$ cat config.mk
export PLATFORM = asap7
export DESIGN_NAME = mem_arbiter
export DESIGN_NICKNAME = d
export VERILOG_FILES = /design/src/rtl/mem_arbiter_pkg.sv /design/src/rtl/mem_arb_assembler.sv /design/src/rtl/mem_arbiter.sv
export SDC_FILE = /design/constraint.sdc
export NUM_CORES = 1
export LEC_CHECK = 0
export BUFFER_PORTS_ARGS = -buffer_cell BUFx2_ASAP7_75t_R
export CORE_MARGIN = 1.2
export CORE_UTILIZATION = 40
export CORNER = BC
export DETAILED_ROUTE_END_ITERATION = 10
export PLACE_DENSITY_LB_ADDON = 0.1
export SLEW_MARGIN = 40
export SYNTH_ARGS = -nofsm -noshare
export SYNTH_HDL_FRONTEND = slang
export SYNTH_SLANG_ARGS = --single-unit
$ cat constraint.sdc
# times in ps, capacitances in fF
create_clock -name clk -period 390 [get_ports clk]
set_input_delay 19.5 -clock clk [delete_from_list [all_inputs] [get_ports clk]]
set_output_delay 19.5 -clock clk [all_outputs]
set_load 5 [all_outputs]
$ cat src/rtl/mem_arbiter_pkg.sv
// Shared widths, FSM state encoding and address/length helpers for the
// external byte-port arbiter.
package mem_arbiter_pkg;

  localparam int REG_W  = 32;
  localparam int ADDR_W = 32;
  localparam int BYTE_W = 8;

  typedef enum logic {
    ST_IDLE = 1'b0,
    ST_RD   = 1'b1
  } state_t;

  // UART/IO space is selected by address bits [17:16] == 2'b11.
  function automatic logic is_io_page(input logic [1:0] page);
    return page == 2'b11;
  endfunction

  function automatic logic [2:0] len_to_n(input logic [2:0] len);
    case (len)
      3'd1:    return 3'd1;
      3'd2:    return 3'd2;
      default: return 3'd4;
    endcase
  endfunction

endpackage

$ cat src/rtl/mem_arb_assembler.sv
// Collects read bytes into a word at the byte index given by the arbiter and
// presents the word with optional sign extension for 1- and 2-byte reads.
module mem_arb_assembler
  import mem_arbiter_pkg::*;
(
  input  logic              clk,
  input  logic              start,
  input  logic              load,
  input  logic [1:0]        idx,
  input  logic [BYTE_W-1:0] din,
  input  logic [2:0]        nbytes,
  input  logic              sign,
  output logic [REG_W-1:0]  word
);

  logic [REG_W-1:0] bytes_p1;
  logic [REG_W-1:0] merged;

  function automatic logic [REG_W-1:0] sext(input logic [REG_W-1:0] w,
                                            input logic [2:0]       n,
                                            input logic             s);
    logic signed [7:0]  b8;
    logic signed [15:0] h16;
    b8  = w[7:0];
    h16 = w[15:0];
    case (n)
      3'd1:    return s ? REG_W'(b8)  : {24'd0, w[7:0]};
      3'd2:    return s ? REG_W'(h16) : {16'd0, w[15:0]};
      default: return w;
    endcase
  endfunction

  always_ff @(posedge clk) begin
    if (start)
      bytes_p1 <= '0;
    else if (load)
      bytes_p1[8*idx +: 8] <= din;
  end

  // The byte arriving this cycle is merged in so the final word is ready at the collect edge.
  always_comb begin
    merged = bytes_p1;
    if (load)
      merged[8*idx +: 8] = din;
    word = sext(merged, nbytes, sign);
  end

endmodule

$ cat src/rtl/mem_arbiter.sv
// Arbitrates the byte-wide external RAM/IO port between icache reads, dcache
// reads and dcache byte writes. Define MEM_ARB_IO_GUARD_EN to throttle IO writes.
module mem_arbiter
  import mem_arbiter_pkg::*;
(
  input  logic              clk,
  input  logic              rst,
  input  logic              ic_read_i,
  input  logic [ADDR_W-1:0] ic_addr_i,
  output logic              ic_wait_o,
  output logic              ic_done_o,
  output logic [REG_W-1:0]  ic_data_o,
  input  logic              dc_read_i,
  input  logic [ADDR_W-1:0] dc_addr_i,
  input  logic [2:0]        dc_len_i,
  input  logic              dc_sign_i,
  output logic              dc_wait_o,
  output logic              dc_done_o,
  output logic [REG_W-1:0]  dc_data_o,
  input  logic              dc_write_i,
  input  logic [ADDR_W-1:0] dc_w_addr_i,
  input  logic [BYTE_W-1:0] dc_w_data_i,
  output logic              dc_w_wait_o,
  output logic              dc_writing_o,
  input  logic [BYTE_W-1:0] mem_din,
  input  logic              io_buffer_full,
  output logic [BYTE_W-1:0] mem_dout,
  output logic [ADDR_W-1:0] mem_a,
  output logic              mem_wr
);

  state_t            state;
  logic [2:0]        cnt;
  logic [2:0]        cnt_nxt;
  logic [2:0]        nbytes;
  logic [ADDR_W-1:0] base;
  logic              sign_q;
  logic              owner_dc;
  logic              last_dc;
  logic              busy;
  logic              io_block;
  logic              write_taken;
  logic              ic_wins;
  logic              dc_wins;
  logic              ic_go;
  logic              dc_go;
  logic              asm_start;
  logic              asm_load;
  logic [1:0]        asm_idx;
  logic [REG_W-1:0]  asm_word;

`ifdef MEM_ARB_IO_GUARD_EN
  logic io_wr_last;

  always_ff @(posedge clk) begin
    if (rst)
      io_wr_last <= 1'b0;
    else
      io_wr_last <= write_taken && is_io_page(dc_w_addr_i[17:16]);
  end

  assign io_block = is_io_page(dc_w_addr_i[17:16]) && (io_buffer_full || io_wr_last);
`else
  logic unused_io_full;
  assign unused_io_full = io_buffer_full;
  assign io_block       = 1'b0;
`endif

  assign busy         = (state != ST_IDLE);
  assign dc_w_wait_o  = busy | io_block;
  assign write_taken  = dc_write_i && !dc_w_wait_o;
  assign dc_writing_o = write_taken;

  // last_dc set means the dcache had the previous grant, so the icache gets this one.
  assign ic_wins   = ic_read_i && (!dc_read_i || last_dc);
  assign dc_wins   = dc_read_i && (!ic_read_i || !last_dc);
  assign ic_wait_o = busy | write_taken | dc_wins;
  assign dc_wait_o = busy | write_taken | ic_wins;
  assign ic_go     = ic_read_i && !ic_wait_o;
  assign dc_go     = dc_read_i && !dc_wait_o;

  assign cnt_nxt   = cnt + 3'd1;
  assign asm_start = !busy && (ic_go || dc_go);
  assign asm_load  = busy && (cnt != 3'd0);
  assign asm_idx   = cnt[1:0] - 2'd1;

  mem_arb_assembler u_asm (
    .clk    (clk),
    .start  (asm_start),
    .load   (asm_load),
    .idx    (asm_idx),
    .din    (mem_din),
    .nbytes (nbytes),
    .sign   (sign_q),
    .word   (asm_word)
  );

  always_ff @(posedge clk) begin
    if (rst) begin
      state     <= ST_IDLE;
      cnt       <= '0;
      last_dc   <= 1'b0;
      ic_done_o <= 1'b0;
      dc_done_o <= 1'b0;
      ic_data_o <= '0;
      dc_data_o <= '0;
      mem_a     <= '0;
      mem_dout  <= '0;
      mem_wr    <= 1'b0;
    end else begin
      ic_done_o <= 1'b0;
      dc_done_o <= 1'b0;
      mem_wr    <= 1'b0;
      case (state)
        ST_IDLE: begin
          cnt <= '0;
          if (write_taken) begin
            mem_a    <= dc_w_addr_i;
            mem_dout <= dc_w_data_i;
            mem_wr   <= 1'b1;
          end else if (ic_go || dc_go) begin
            state    <= ST_RD;
            owner_dc <= dc_go;
            last_dc  <= dc_go;
            base     <= dc_go ? dc_addr_i : ic_addr_i;
            mem_a    <= dc_go ? dc_addr_i : ic_addr_i;
            nbytes   <= dc_go ? len_to_n(dc_len_i) : 3'd4;
            sign_q   <= dc_go && dc_sign_i;
          end
        end
        ST_RD: begin
          cnt <= cnt_nxt;
          if (cnt_nxt < nbytes)
            mem_a <= base + {29'd0, cnt_nxt};
          // Collect cycle: last byte is on mem_din, word completes at this edge.
          if (cnt == nbytes) begin
            state <= ST_IDLE;
            cnt   <= '0;
            if (owner_dc) begin
              dc_done_o <= 1'b1;
              dc_data_o <= asm_word;
            end else begin
              ic_done_o <= 1'b1;
              ic_data_o <= asm_word;
            end
          end
        end
        default: state <= ST_IDLE;
      endcase
    end
  end

endmodule
# ---- Word level (Yosys, flattened, before mapping)
# Cells that the tools add are included.
dict set report word_totals {
  elab_cells 83
  output_inout_bits 111
  input_bits 122
  reg_bits 181
}
dict set report op_classes {
  shifts 2
  bitwise_logic 8
  n_eq_ne 7
  n_reduce_logical 26
  n_lt_le_gt_ge 1
  mux 20
  n_addsub 4
}
# cell count
set ops {}
lappend ops {{32-bit 2-to-1 mux} 7}
lappend ops {{32-bit one-hot mux with 2 select lines} 2}
lappend ops {{5-bit negator with 34-bit output} 1}
lappend ops {{8-bit by 34-bit variable shift with 32-bit output, first input constant} 1}
lappend ops {{8-bit by 34-bit variable part select with 32-bit output} 1}
lappend ops {{32-bit by 3-bit adder with 32-bit output} 1}
lappend ops {{32-bit bitwise mux} 1}
lappend ops {{3-bit one-hot mux with 2 select lines} 2}
lappend ops {{3-bit AND reduction} 3}
lappend ops {{1-bit logical AND} 8}
lappend ops {{3-bit by 1-bit == test with 1-bit output, second input constant} 2}
lappend ops {{3-bit by 2-bit == test with 1-bit output, second input constant} 2}
lappend ops {{1-bit logical NOT} 6}
lappend ops {{1-bit 2-to-1 mux} 6}
lappend ops {{1-bit NOT} 5}
lappend ops {{2-bit AND reduction} 2}
lappend ops {{4-bit AND reduction} 1}
lappend ops {{3-bit by 1-bit adder with 3-bit output, second input constant} 1}
lappend ops {{3-bit == test} 1}
lappend ops {{1-bit logical OR} 3}
lappend ops {{3-bit < comparator} 1}
lappend ops {{3-bit 2-to-1 mux} 1}
lappend ops {{3-bit inequality test, second input constant} 1}
lappend ops {{1-bit OR} 3}
lappend ops {{6 further kinds} 6}

# ---- Logic depth before layout (Yosys ltp)
# Gate-level depths: netlist of run 1.
dict set report logic_depth {
  depth_word 10
  depth_mapped 10
  ltp_nobuf 10
}

# ---- By module
# Synthesis of run 1 repeated with hierarchy kept, for this count alone.
dict set report unflattened {
  hier_cells 1213
  area_unflattened_um2 148.876
}
# module seq_area_each_um2 cells_per_inst n_inst area_per_inst_um2
set by_module_without_submodules {}
lappend by_module_without_submodules {mem_arbiter 43.448 992 1 121.685}
lappend by_module_without_submodules {mem_arb_assembler 9.331 221 1 27.192}

# ---- Worst setup path before layout of run 1
# OpenSTA, ideal clock, no wires.
dict set report synth_path {
  path_type {register -> register}
  start {register cnt[0]}
  end {register mem_a[27]}
  required_ps 374.8
  path_slack_ps 82.8
  path_stages_with_launch 11
  path_buffers 1
  arrival_ps 292.0
  setup_time_ps 15.2
  synth_period_minus_slack_ps 307.2
  cell_sequence {DFFHQNx1 > BUFx3 > XOR2x2 > FAx1 > FAx1 > INVx1 > OR3x1 > OR4x1 > XOR2x2 > AND2x2 > OA211x2}
}
dict set report synth_via {
  elab_chain_cells 4
  word_cells_on_any_way 7
  classes_between {add/sub: 2; order compare: 1; eq/ne: 1; mux: 2; reduce/logical: 1}
}
# element line_no
set synth_rtl {}
lappend synth_rtl {{start: declaration} mem_arbiter.sv:33} ;# logic [2:0] cnt;
lappend synth_rtl {{start signal: assignment} mem_arbiter.sv:132} ;# cnt <= cnt_nxt;
lappend synth_rtl {{3-bit by 1-bit adder with 3-bit output *} mem_arbiter.sv:82} ;# assign cnt_nxt = cnt + 3'd1;
lappend synth_rtl {{via cnt_nxt[1]} mem_arbiter.sv:34} ;# logic [2:0] cnt_nxt;
lappend synth_rtl {{32-bit by 3-bit adder with 32-bit output / 3-bit < comparator (equally long branches)} {mem_arbiter.sv:134, mem_arbiter.sv:133}}
lappend synth_rtl {{32-bit 2-to-1 mux / 2-bit by 1-bit inequality test with 1-bit output (equally long branches)} n/a}
lappend synth_rtl {{32-bit one-hot mux with 2 select lines / 2-bit AND reduction (equally long branches)} n/a}
lappend synth_rtl {{end signal: assignment} mem_arbiter.sv:118} ;# mem_a <= dc_w_addr_i;
lappend synth_rtl {{end signal: assignment} mem_arbiter.sv:126} ;# mem_a <= dc_go ? dc_addr_i : ic_addr_i;
lappend synth_rtl {{end signal: assignment} mem_arbiter.sv:134} ;# mem_a <= base + {29'd0, cnt_nxt};
lappend synth_rtl {{end: declaration} mem_arbiter.sv:28} ;# output logic [ADDR_W-1:0] mem_a,
# The timed path passes the listed nets; every way through them passes the cells marked *. The select of a mux whose other input is x is not followed.
# A chain may end at the register's enable or synchronous reset.

# ---- Final worst setup path of run 1
dict set report layout_path {
  start {register state, in the netlist busy}
  end {output dc_writing_o}
}
dict set report layout_via {
  elab_chain_cells 2
}
# element line_no
set layout_rtl {}
lappend layout_rtl {{start: declaration} mem_arbiter.sv:32} ;# state_t state;
lappend layout_rtl {{start signal: assignment} mem_arbiter.sv:100} ;# state <= ST_IDLE;
lappend layout_rtl {{start signal: assignment} mem_arbiter.sv:122} ;# state <= ST_RD;
lappend layout_rtl {{start signal: assignment} mem_arbiter.sv:137} ;# state <= ST_IDLE;
lappend layout_rtl {{1-bit logical NOT} mem_arbiter.sv:71} ;# assign write_taken = dc_write_i && !dc_w_wait_o;
lappend layout_rtl {{1-bit logical AND} mem_arbiter.sv:71}
lappend layout_rtl {{end: declaration} mem_arbiter.sv:24} ;# output logic dc_writing_o,
# No other way between the ends.

==> impl_results.md, run 1 <==
- Outcome: completed
- Largest net degree at the start of global routing: between 40 and 50
- PortBufs: 231
- FP Rows: 68
- Fillers: 1887
- Hold path cells: 4
- Non-Filler Instances: 1624
- CP cell instances: BUFx3 -> NAND2x1 -> INVx1 -> BUFx2
- Initial Util: between 40% and 50%
- Power density cells: 12100 nW/um2
- TritonCTS clock tree: done
- Final hold slack: between 2 and 3 ps
- Synth Flop Type: DFFHQNx1
- HPWL Detailed: 2640 um
- Worst Clk Skew: 5.29 ps
- Tcrit/Tclk final: 83.7%
- Core Area: 343 um2
- Finished Cell Area: 177 um2
- Syn_nets: 1234
- Buf/Inv on CP: 3
- # DRC: 0
- Reg-to-Reg End: mem_a[27]$_SDFFE_PP0P_
- Crit path DAT: between 300 and 400 ps
- Die X: 21.2 um
- Area occupied by multi-input gates: 75.9 um2
- CTS root buf: BUFx4
- Endpoints failing setup: 0
- Max-cap violations: 0
- Max Fclk: 3060 MHz
- Die area: 448 um2
- Global-route total usage across every layer: 9.90%
- Ys Warns: 1
- Crit path capture type: output port
- HP Class: input port to flop
- Power Total: 2.14 mW
- LEAKAGE: 109 nW
- DRT Pass-1 Iters: 4
- Routed WL: roughly 3800 um
- Die Height: 21.2 um
- Sequential power share: 41.6%
- Worst R2R Setup Slack: 70 ps
- H-tree Lvls: 4
- Top cells by area, synth: DFFHQNx1 (37%), OA211x2 (7.3%), NAND2x1 (6.4%), AO21x1 (5.2%), NOR2x1 (5.2%)
- Slew Viols, Final: 0
- Syn avg cell area: 0.127 um2
- Hold_sp: dc_w_addr_i[15]
- Register area: 52.8 um2
- Fin util: 51.5%
- Worst slew margin: 51.0%
- DR WL/cell: 2.31 um
- Clock buffer count from CTS: 17
- Clk sinks: 181
- Number of post-CTS setup repair buffers: 0
- Final #Nets: 1600
- Largest delay share family, worst path: buffers and inverters
- Hold Path End: mem_a[15]$_SDFFE_PP0P_
- Pin slew with the least headroom to its limit: 157 ps
- Crit Path Category: flop to output port
- Reg clk slew, reported paths: 16 ps
- Post-route setup slack: 63.5 ps
- Critical-path maximum fanout: 25
- CP Launch Type: flop
- Final hold vios: 0
- P_sw: 0.668 mW
- Layout cell share with drive strength beyond 1: 46.8%
- Post-DRT Antenna Nets: 0
- Yosys reg bits: 181
- Placed cell count: 1411
- P_int: 1.47 mW
- Diodes inserted: 0
- FFs w/ async S/R, synth: 0%
- First-pass GRT wire length: 5700 um
- Sequential share of the synthesized area: 37.4%
- Placed Area: around 160 um2
- Final RePlAce weighted congestion: between 0.5 and 0.6
- DR vias: between 10k and 15k
- Setup WS pre-CTS: around 67 ps
- Fin crit period: 326 ps
- P&R area growth vs syn: 25.4%
- Sw frac: 31.3%
- Vias in the first global route: 10.5k
- 1st-iter DRT viols: between 200 and 300
- GRT overflow: 0
- Combinational share of power: 27.8%
- Gate Count Post-Synth: approximately 1.1k
- Number of cells on the worst reg-to-reg path: 10
- Clock power frac: 30.6%
- Post-synth top area share: 37.4%
- Unrepaired setup endpoints after global routing: false
- Cell depth of the worst setup path: 4
- Reg2Reg Launch Point: cnt[0]$_SDFF_PP0_
- Number of vias per cell: a little over 7
- Clock latency on the worst-skew pair: 65 ps
- Delay of the slowest critical-path stage: ~64 ps
- Slowest-stage cell, CP: DFFHQNx1
- WP data required: 371 ps
- Setup TNS Final: 0 ps
- Unique masters post-synth: 37
- Peak VDD IR: 0.00393 V
- Top cell type by total area after synthesis: DFFHQNx1
- Top Ports: 233
- Max Buffers Root-to-Sink: 2
- Cell Area, Synth: 141 um2
layout by cell type, fill, tap and decap left out, drive strengths merged, types with 3 or more instances in the layout:
| cell type | synthesis | final |
|---|---|---|
| OR4 | 16 | 16 |
| INV | 130 | 136 |
| DFFHQN | 181 | 181 |
| OA211 | 88 | 88 |
| XNOR2 | 8 | 8 |
| AND2 | 39 | 39 |
| NAND2 | 103 | 103 |
| AOI211 | 6 | 6 |
| AO221 | 16 | 16 |
| BUF | 88 | 457 |
| OA21 | 45 | 45 |
| OAI22 | 6 | 6 |
| AND3 | 39 | 39 |
| AO32 | 6 | 6 |
| CKINVDC | 0 | 3 |
| NOR2 | 83 | 83 |
| AO222 | 4 | 4 |
| XOR2 | 11 | 11 |
| AOI221 | 32 | 32 |
| OAI21 | 19 | 19 |
| AO21 | 84 | 84 |
| OA31 | 3 | 3 |
| AOI21 | 19 | 19 |
| OR5 | 3 | 3 |
| OR2 | 21 | 21 |
| OR3 | 48 | 48 |
worst min-delay path: cells and delay by family:
kind	cells	cell delay, ps
compound gates	2	38
buf+inv	2	23
per-layer routing:
metal	part of all wire (%)	wire, um	vias to the layer above	global-route usage [%]
M2	43	1610	6320	24.3
M1	-	-	4547	-
M3	45	1680	627	18.2
M4	8.1	304	142	3.02
M6	0	0	0	0
M7	0	0	-	0
M5	4.3	160	0	2.97
logic make-up (layout without fill, tap and decap cells):
logic type	after synthesis	in the layout	synth area share [%]
AOI/OAI and AO/OA	334	334	28.7
xor gates and xnor gates	19	19	2.16
DFF	181	181	37.4
buffers and inverters	218	596	8.79
adders and majority gates	2	2	0.290
and+or+nand+nor	356	356	22.6
cells in the mapped netlist (16+ instances only):
cell and number:
OA211x2 88, AOI221x1 32, AND3x1 39, AOI21x1 19, AO221x1 16, INVx1 130, OR2x2 21, BUFx2 76
AND2x2 39, OR3x1 44, NOR2x1 83, OA21x2 45, OAI21x1 19, AO21x1 84, NAND2x1 103, DFFHQNx1 181
power by group through the flow:
stage               registers, mW  clock network, mW  logic, mW
floorplan                   0.893                  0      0.447
global placement            0.911                  0      0.541
detailed placement          0.911                  0      0.541
CTS                         0.889              0.660      0.592
global route                0.893              0.680      0.620
finish                      0.888              0.654      0.594
sequential cells by signal (all words and copies together) (netlist names):
signal / flops
base: 32
busy: 1
cnt: 3
dc_data_o: 32
dc_done_o: 1
ic_data_o: 32
ic_done_o: 1
last_dc: 1
mem_a: 32
mem_dout: 8
mem_wr: 1
nbytes: 3
owner_dc: 1
sign_q: 1
u_asm.bytes_p1: 32
repair_timing:
action	4_1_cts	5_1_grt
hold buffers	169	13
gates resized for setup	0	0
endpoints found under the hold margin	105	12
cell type report:
type,count,area share (%)
Clock inverter,9,0.882
Inverter,130,3.22
Clock buffer,22,2.66
Sequential cell,181,29.9
Multi-Input combinational cell,711,42.9
Timing Repair Buffer,435,18.2
Tap cell,136,2.24
how the worst max path moves through the flow:
stage	start	endpoint	slack [ps]
after floorplan	cnt[0]$_SDFF_PP0_	mem_a[27]$_SDFFE_PP0P_	83
after global placement	cnt[0]$_SDFF_PP0_	mem_a[31]$_SDFFE_PP0P_	70
after detailed placement	cnt[0]$_SDFF_PP0_	mem_a[31]$_SDFFE_PP0P_	67
after CTS	busy$_SDFF_PP0_	dc_writing_o	61
after global routing	busy$_SDFF_PP0_	dc_writing_o	48
final	busy$_SDFF_PP0_	dc_writing_o	64
Note: power is estimated with default switching activity, not from simulation.
==> inputs of run 2 (changes only) <==
--- a/config.mk
+++ b/config.mk
@@ -5,6 +5,7 @@
 export SDC_FILE = /design/constraint.sdc
 export NUM_CORES = 1
 export LEC_CHECK = 0
+export ABC_AREA = 1
 export BUFFER_PORTS_ARGS = -buffer_cell BUFx2_ASAP7_75t_R
 export CORE_MARGIN = 1.2
 export CORE_UTILIZATION = 40
==> constraint.sdc (replaced) <==
# times in ps, capacitances in fF
create_clock -name clk -period 270 [get_ports clk]
set_input_delay 13.5 -clock clk [delete_from_list [all_inputs] [get_ports clk]]
set_output_delay 13.5 -clock clk [all_outputs]
set_load 5 [all_outputs]
==> run 2 against run 1 <==
Against the previous run: power rose by 45%; wire length rose by 4.6%; design area rose by 9.3%; area after synthesis rose by 4.3%.
==> impl_results.md, run 2 <==
- Outcome: completed
- Initial Util: 40.7% (-0.40 points)
- CP endpoint: mem_a[15]$_SDFFE_PP0P_
- Placed cell count: 1548 (+9.7%)
- Top cell type by total area after synthesis: DFFHQNx1
- Commonest non-fill, non-tap cell in the layout: BUFx2
- Diodes inserted: 0 (unchanged)
- First-pass GRT wire length: 6030 um (+5.8%)
- Power density cells: 16000 nW/um2 (+32%)
- Syn avg cell area: 0.121 um2 (-4.6%)
- Layout cell share with drive strength beyond 1: 48.4% (+1.6 points)
- Setup TNS Final: 0 ps (unchanged)
- TritonCTS clock tree: done
- PortBufs: 231 (unchanged)
- HP Class: input port to flop
- Top cells by area, synth: DFFHQNx1 (36%), OA21x2 (12%), NOR2x1 (8.6%), OAI21x1 (7.7%), AO21x1 (7.7%)
- GRT overflow: 0 (unchanged)
- Worst Clk Skew: 4.92 ps (-0.369 ps)
- Pin slew with the least headroom to its limit: 94.1 ps (-62.6 ps)
- Fillers: 2034 (+7.8%)
- Largest delay share family, worst path: simple AND/OR/NAND/NOR gates
- Syn_nets: 1337 (+8.3%)
- Ys Warns: 1 (unchanged)
- Worst path most repeated cell: NOR2x1
- Reg clk slew, reported paths: 17 ps (about the same)
- Max Fclk: between 3000 and 4000 MHz
- Delay of the slowest critical-path stage: 53 ps (-11 ps)
- Number of vias per cell: 6.55 (-8.5%)
- DR WL/cell: 2.10 um (-9.2%)
- Vias in the first global route: 11.4k (+9.1%)
- Max Buffers Root-to-Sink: 2 (unchanged)
- Post-synth top area share: 35.9% (-1.5 points)
- Unrepaired setup endpoints after global routing: false
- Number of cells on the worst reg-to-reg path: 13 (+3)
- # DRC: 0 (unchanged)
- LEAKAGE: 123 nW (+13%)
- Final RePlAce weighted congestion: 0.555 (+0.78%)
- Slew Viols, Final: 0 (unchanged)
- Crit. Startpoint: cnt[0]$_SDFF_PP0_
- DR vias: 12.3k (+5.4%)
- Final #Nets: 1844 (+15%)
- Crit path DAT: 316 ps (+9 ps)
- Worst slew margin: 70.6% (+20 points)
- CTS root buf: BUFx4
- Yosys reg bits: 181 (unchanged)
- Reg2Reg Launch Point: cnt[0]$_SDFF_PP0_
- Post-DRT Antenna Nets: 0 (unchanged)
- Crit Path Category: flop to flop
- FFs w/ async S/R, synth: 0% (unchanged)
- Tcrit/Tclk final: 96.1%
- H-tree Lvls: 4 (unchanged)
- Cell Area, Synth: 147 um2 (+4.3%)
- Cell depth of the worst setup path: 13 (+9)
- Non-Filler Instances: 1871 (+15%)
- Max-cap violations: 0 (unchanged)
- Critical-path maximum fanout: 5 (-80%)
- P&R area growth vs syn: 31.4%
- Most common cell in the netlist: DFFHQNx1
- HPWL Detailed: 2880 um (+9.1%)
- FP Rows: 70 (+2.9%)
- Largest net degree at the start of global routing: 38 (-17%)
- DRT Pass-1 Iters: 4 (unchanged)
- Sequential share of the synthesized area: 35.9% (-1.5 points)
- Unique masters post-synth: 35 (-5.4%)
- Final hold vios: 0 (unchanged)
- Routed WL: 3930 um (+4.6%)
- Slowest-stage cell, CP: DFFHQNx2
- Endpoints failing setup: 0 (unchanged)
- Synth Flop Type: DFFHQNx1
- 1st-iter DRT viols: 183 (-29%)
- Worst R2R Setup Slack: 10 ps (-60 ps)
- Clock latency on the worst-skew pair: 64 ps (about the same)
- WP data required: 326 ps (-44 ps)
- Die Height: 21.6 um (+1.9%)
- Most frequent cells in the layout: BUFx2 (522), DFFHQNx1 (180), OA21x2 (166), INVx1 (161), NOR2x1 (145)
- Crit path capture type: flop
- Reg-to-Reg End: mem_a[15]$_SDFFE_PP0P_
- Core Area: 361 um2 (+5.3%)
- CP Launch Type: flop
- Global-route total usage across every layer: 10.2% (+0.34 points)
- Peak VDD IR: 0.00645 V (+64%)
- Gate Count Post-Synth: 1213 (+9.3%)
- Buf/Inv on CP: 4 (+1)
- Die X: 21.6 um (+1.9%)
- Clock buffer count from CTS: 17 (unchanged)
- Clk sinks: 181 (unchanged)
- CP cell instances: BUFx3 -> NOR2x2 -> NAND2x2 -> NAND2x2 -> INVx1 -> FAx1 -> BUFx3 -> INVx1 -> NOR2x1 -> AND4x1 -> OA21x2 -> NOR2x1 -> NOR2x1
- Die area: 465 um2 (+3.8%)
- Post-synth top cells: DFFHQNx1 (181), OA21x2 (166), INVx1 (163)
- Fin crit period: 260 ps
- Top Ports: 233 (unchanged)
-- run 2: power breakdown --
group,leakage [nW],internal [mW],total [mW],switching (mW)
logic,88.1,0.407,0.890,0.483
registers,29.4,1.16,1.24,0.0844
clock network,5.41,0.552,0.956,0.404
-- run 2: per-layer routing --
layer	routed length (um)	global-route usage (%)	part of all wire, %	vias up
M6	0	0	0	0
M3	1820	19.8	46	604
M1	-	-	-	4936
M7	0	0	0	-
M5	107	2.30	2.7	0
M4	354	3.15	9.0	131
M2	1650	24.7	42	6589
-- run 2: logic make-up after synthesis --
group,after synthesis,synth area share [%]
compound gates,447,31.4
simple gates,327,21.7
buf+inv,248,9.89
flops,181,35.9
xor+xnor,8,0.873
fa+ha+maj,2,0.278
-- run 2: worst reg2reg max path, stage delays in order (launching register included) --
cell      delay [ps]
DFFHQNx2          53
BUFx3             24
NOR2x2            14
NAND2x2           11
NAND2x2           13
INVx1             13
FAx1              19
BUFx3             21
INVx1             12
NOR2x1            15
AND4x1            24
OA21x2            17
NOR2x1             8
NOR2x1             7
-- run 2: area by class of cell --
cell class              instances  area [um2]  share of cell area (%)
repair buffers                566        42.7                    22.1
clock inverters                 6        1.02                   0.528
multi-input cells             784        79.8                    41.3
flip-flops and latches        181        52.8                    27.3
well taps                     140        4.08                    2.11
clock buffers                  24        5.13                    2.66
inverters                     170        7.71                    3.99
-- run 2: worst min-delay path by stage --
stage,from,to,slack (ps),cells after the start
2_1_floorplan,dc_write_i,mem_wr$_SDFF_PP0_,14,1
3_3_place_gp,dc_sign_i,sign_q$_DFFE_PP_,29,2
3_5_place_dp,dc_sign_i,sign_q$_DFFE_PP_,29,2
4_1_cts,dc_w_addr_i[17],mem_a[17]$_SDFFE_PP0P_,0.2,6
5_1_grt,dc_write_i,mem_wr$_SDFF_PP0_,0.7,5
6_report,dc_w_addr_i[11],mem_a[11]$_SDFFE_PP0P_,4,7
-- run 2: through the flow --
step / util (%) / area, um2 / worst slack (ps) / total power [mW] / hold WS (ps)
after floorplan: - / 147 / 6.20 / 1.87 / 14.1
after global placement: 45.8 / 165 / 3.78 / 2.04 / 29.2
after detailed placement: 45.8 / 165 / 1.72 / 2.04 / 29.3
after CTS: 53.4 / 193 / 2.20 / 3.10 / 0.175
after global routing: 53.5 / 193 / 1.30 / 3.17 / 0.667
final: 53.5 / 193 / 10.5 / 3.09 / 3.56
-- run 2: repair_timing --
action	CTS	global route
resized for setup	0	3
setup buffers	0	4
setup endpoints to repair	0	20
hold buffers	290	0
hold endpoints to repair	119	0
==> inputs of run 3 (changes only) <==
--- a/config.mk
+++ b/config.mk
@@ -8,7 +8,7 @@
 export ABC_AREA = 1
 export BUFFER_PORTS_ARGS = -buffer_cell BUFx2_ASAP7_75t_R
 export CORE_MARGIN = 1.2
-export CORE_UTILIZATION = 40
+export CORE_UTILIZATION = 51
 export CORNER = BC
 export DETAILED_ROUTE_END_ITERATION = 10
 export PLACE_DENSITY_LB_ADDON = 0.1
==> run 3 against run 2 <==
Against the previous run: flip-flop and latch count stayed put; clock skew is 0.69 ps higher; design area hardly changed; worst hold slack worse by 1.2 ps; register-to-register slack worse by 3 ps; power is 1.4% lower; clock power is 3.2% lower; final cell count is 1.1% lower; clock-buffer cell count is 5 lower; combinational power is 1% lower; first-iteration DRC count is 10% lower; global-route usage is 1.7 points higher; critical path type unchanged.
==> impl_results.md, run 3 (synthesis results as in run 2) <==
- Tcrit/Tclk final: 97.3% (+1.2 points)
- Number of vias per cell: 6.59 (+0.60%)
- HPWL Detailed: 2600 um (-9.5%)
- Die area: 376 um2 (-19%)
- Hold Path End: mem_a[11]$_SDFFE_PP0P_
- Peak VDD IR: 0.00689 V (+6.9%)
- Largest net degree at the start of global routing: 55 (+45%)
- Crit Path Category: flop to flop
- Worst R2R Setup Slack: 7 ps (-3 ps)
- Fillers: 1528 (-25%)
- Clock latency on the worst-skew pair: 65 ps (about the same)
- Max Fclk: 3810 MHz (-1.2%)
- Commonest non-fill, non-tap cell in the layout: BUFx2
- Unrepaired setup endpoints after global routing: true
- 1st-iter DRT viols: 164 (-10%)
- WL M4: 359 um (+1.4%)
- Fin crit period: 263 ps (+3.11 ps)
- WP data required: 331 ps (+4 ps)
- Most frequent cells in the layout: BUFx2 (513), DFFHQNx1 (179), OA21x2 (166), INVx1 (162), NOR2x1 (145)
- FP Rows: 62 (-11%)
- Reg clk slew, reported paths: 16 ps (about the same)
- GRT overflow: 0 (unchanged)
- WL M3: 1800 um (-0.88%)
- Number of cells on the worst reg-to-reg path: 14 (+1)
- CTS root buf: BUFx4
- PortBufs: 231 (unchanged)
- P&R area growth vs syn: 31.5% (about the same)
- Critical-path maximum fanout: 5 (unchanged)
- # DRC: 0 (unchanged)
- Max Buffers Root-to-Sink: 2 (unchanged)
- Slew Viols, Final: 0 (unchanged)
- Final hold slack: 2.36 ps (-1.20 ps)
- Die Height: 19.4 um (-10%)
- Reg2Reg Launch Point: cnt[0]$_SDFF_PP0_
- Worst slew margin: 67.4% (-3.2 points)
- Outcome: completed
- DR WL/cell: 1.98 um (-5.5%)
- Endpoints failing setup: 0 (unchanged)
- Vias in the first global route: 11.4k (-0.16%)
- Die X: 19.4 um (-10%)
- DRT Pass-1 Iters: 5 (+1)
- HP Class: input port to flop
- LEAKAGE: 123 nW (about the same)
- Diodes inserted: 0 (unchanged)
- Area occupied by multi-input gates: 80.0 um2 (+0.26%)
- Clk sinks: 181 (unchanged)
- Top Ports: 233 (unchanged)
- Setup TNS Final: 0 ps (unchanged)
- Non-Filler Instances: 1851 (-1.1%)
- Reg-to-Reg End: mem_a[20]$_SDFFE_PP0P_
- H-tree Lvls: 4 (unchanged)
- Clock buffer count from CTS: 17 (unchanged)
- TritonCTS clock tree: done
- CP Launch Type: flop
- Core Area: 283 um2 (-22%)
- Initial Util: 52.0% (+11 points)
- Placed cell count: 1532 (-1.0%)
- Pin slew with the least headroom to its limit: 104 ps (+10.3 ps)
- Hold path cells: 7 (unchanged)
- Worst Clk Skew: 5.61 ps (+0.687 ps)
- Layout cell share with drive strength beyond 1: 48.3% (-0.062 points)
- Register area: 52.8 um2 (about the same)
- Final #Nets: 1839 (-0.27%)
- First-pass GRT wire length: 5730 um (-4.9%)
- Global-route total usage across every layer: 11.9% (+1.7 points)
- Hold_sp: dc_w_addr_i[11]
- DR vias: 12.2k (-0.47%)
- Post-DRT Antenna Nets: 0 (unchanged)
- Power density cells: 15800 nW/um2 (-1.5%)
- Crit path DAT: 323 ps (+7 ps)
- Max-cap violations: 0 (unchanged)
- Wire length on M2: 1400 um (-15%)
- Final RePlAce weighted congestion: 0.593 (+6.8%)
- Crit path capture type: flop
- Routed WL: 3670 um (-6.5%)
- Final hold vios: 0 (unchanged)
run 3: changes by cell type in the layout (fill, tap and decap cells not counted), sizes merged:
cell / change
BUF: -10
CKINVDC: +5
INV: +1
run 3: layer usage:
layer	vias up	global-route usage [%]	share of wire [%]
M4	124	4.09	9.8
M5	0	2.50	3.1
M7	-	0	0
M1	4924	-	-
M2	6506	26.5	38
M3	648	24.8	49
M6	0	0	0
run 3: area by class of cell:
type                            instances  area share, %
Tap cell                              124           1.87
Clock buffer                           19           2.09
Multi-Input combinational cell        784           41.4
Timing Repair Buffer                  561           21.9
Sequential cell                       181           27.3
Clock inverter                         12           1.50
Inverter                              170           3.98
run 3: worst max-delay path by stage:
stage	from	to	slack (ps)	depth (start not counted)
5_1_grt	cnt[0]$_SDFF_PP0_	mem_a[20]$_SDFFE_PP0P_	-1	14
3_5_place_dp	cnt[0]$_SDFF_PP0_	mem_a[15]$_SDFFE_PP0P_	0.4	12
6_report	cnt[0]$_SDFF_PP0_	mem_a[20]$_SDFFE_PP0P_	7	14
4_1_cts	cnt[0]$_SDFF_PP0_	mem_a[15]$_SDFFE_PP0P_	0.8	12
2_1_floorplan	cnt[1]$_SDFF_PP0_	mem_a[16]$_SDFFE_PP0P_	6	13
3_3_place_gp	cnt[0]$_SDFF_PP0_	mem_a[15]$_SDFFE_PP0P_	3	12
run 3: timing repair:
item,in CTS,in global routing
gates resized for setup,0,7
hold buffers,281,1
setup buffers,0,6
endpoints found under the setup margin,0,13
endpoints found under the hold margin,129,1
run 3: stage by stage:
step / area (um2) / setup WS [ps] / total power, mW / util [%]
2_1_floorplan: 147 / 6.20 / 1.87 / -
3_3_place_gp: 165 / 2.51 / 2.02 / 58.3
3_5_place_dp: 165 / 0.416 / 2.03 / 58.3
4_1_cts: 192 / 0.789 / 3.04 / 68.0
5_1_grt: 193 / -1.05 / 3.12 / 68.3
6_report: 193 / 7.36 / 3.05 / 68.3
run 3: critical path: stages, from the launching register on:
cell,delay (ps)
DFFHQNx2,50
BUFx6f,20
INVx4,8
NOR2x1,10
FAx1,22
BUFx3,20
NOR2x1,11
INVx1,12
AOI21x1,18
BUFx3,19
NAND2x1,17
NOR2x1,14
AO21x1,20
NAND2x1,9
AOI21x1,7
run 3: report_power, final:
part / switching (mW) / leakage, nW / internal (mW)
clock: 0.456 / 5.16 / 0.469
sequential: 0.0844 / 29.4 / 1.16
combinational: 0.478 / 88.2 / 0.402
total: 1.02 / 123 / 2.03
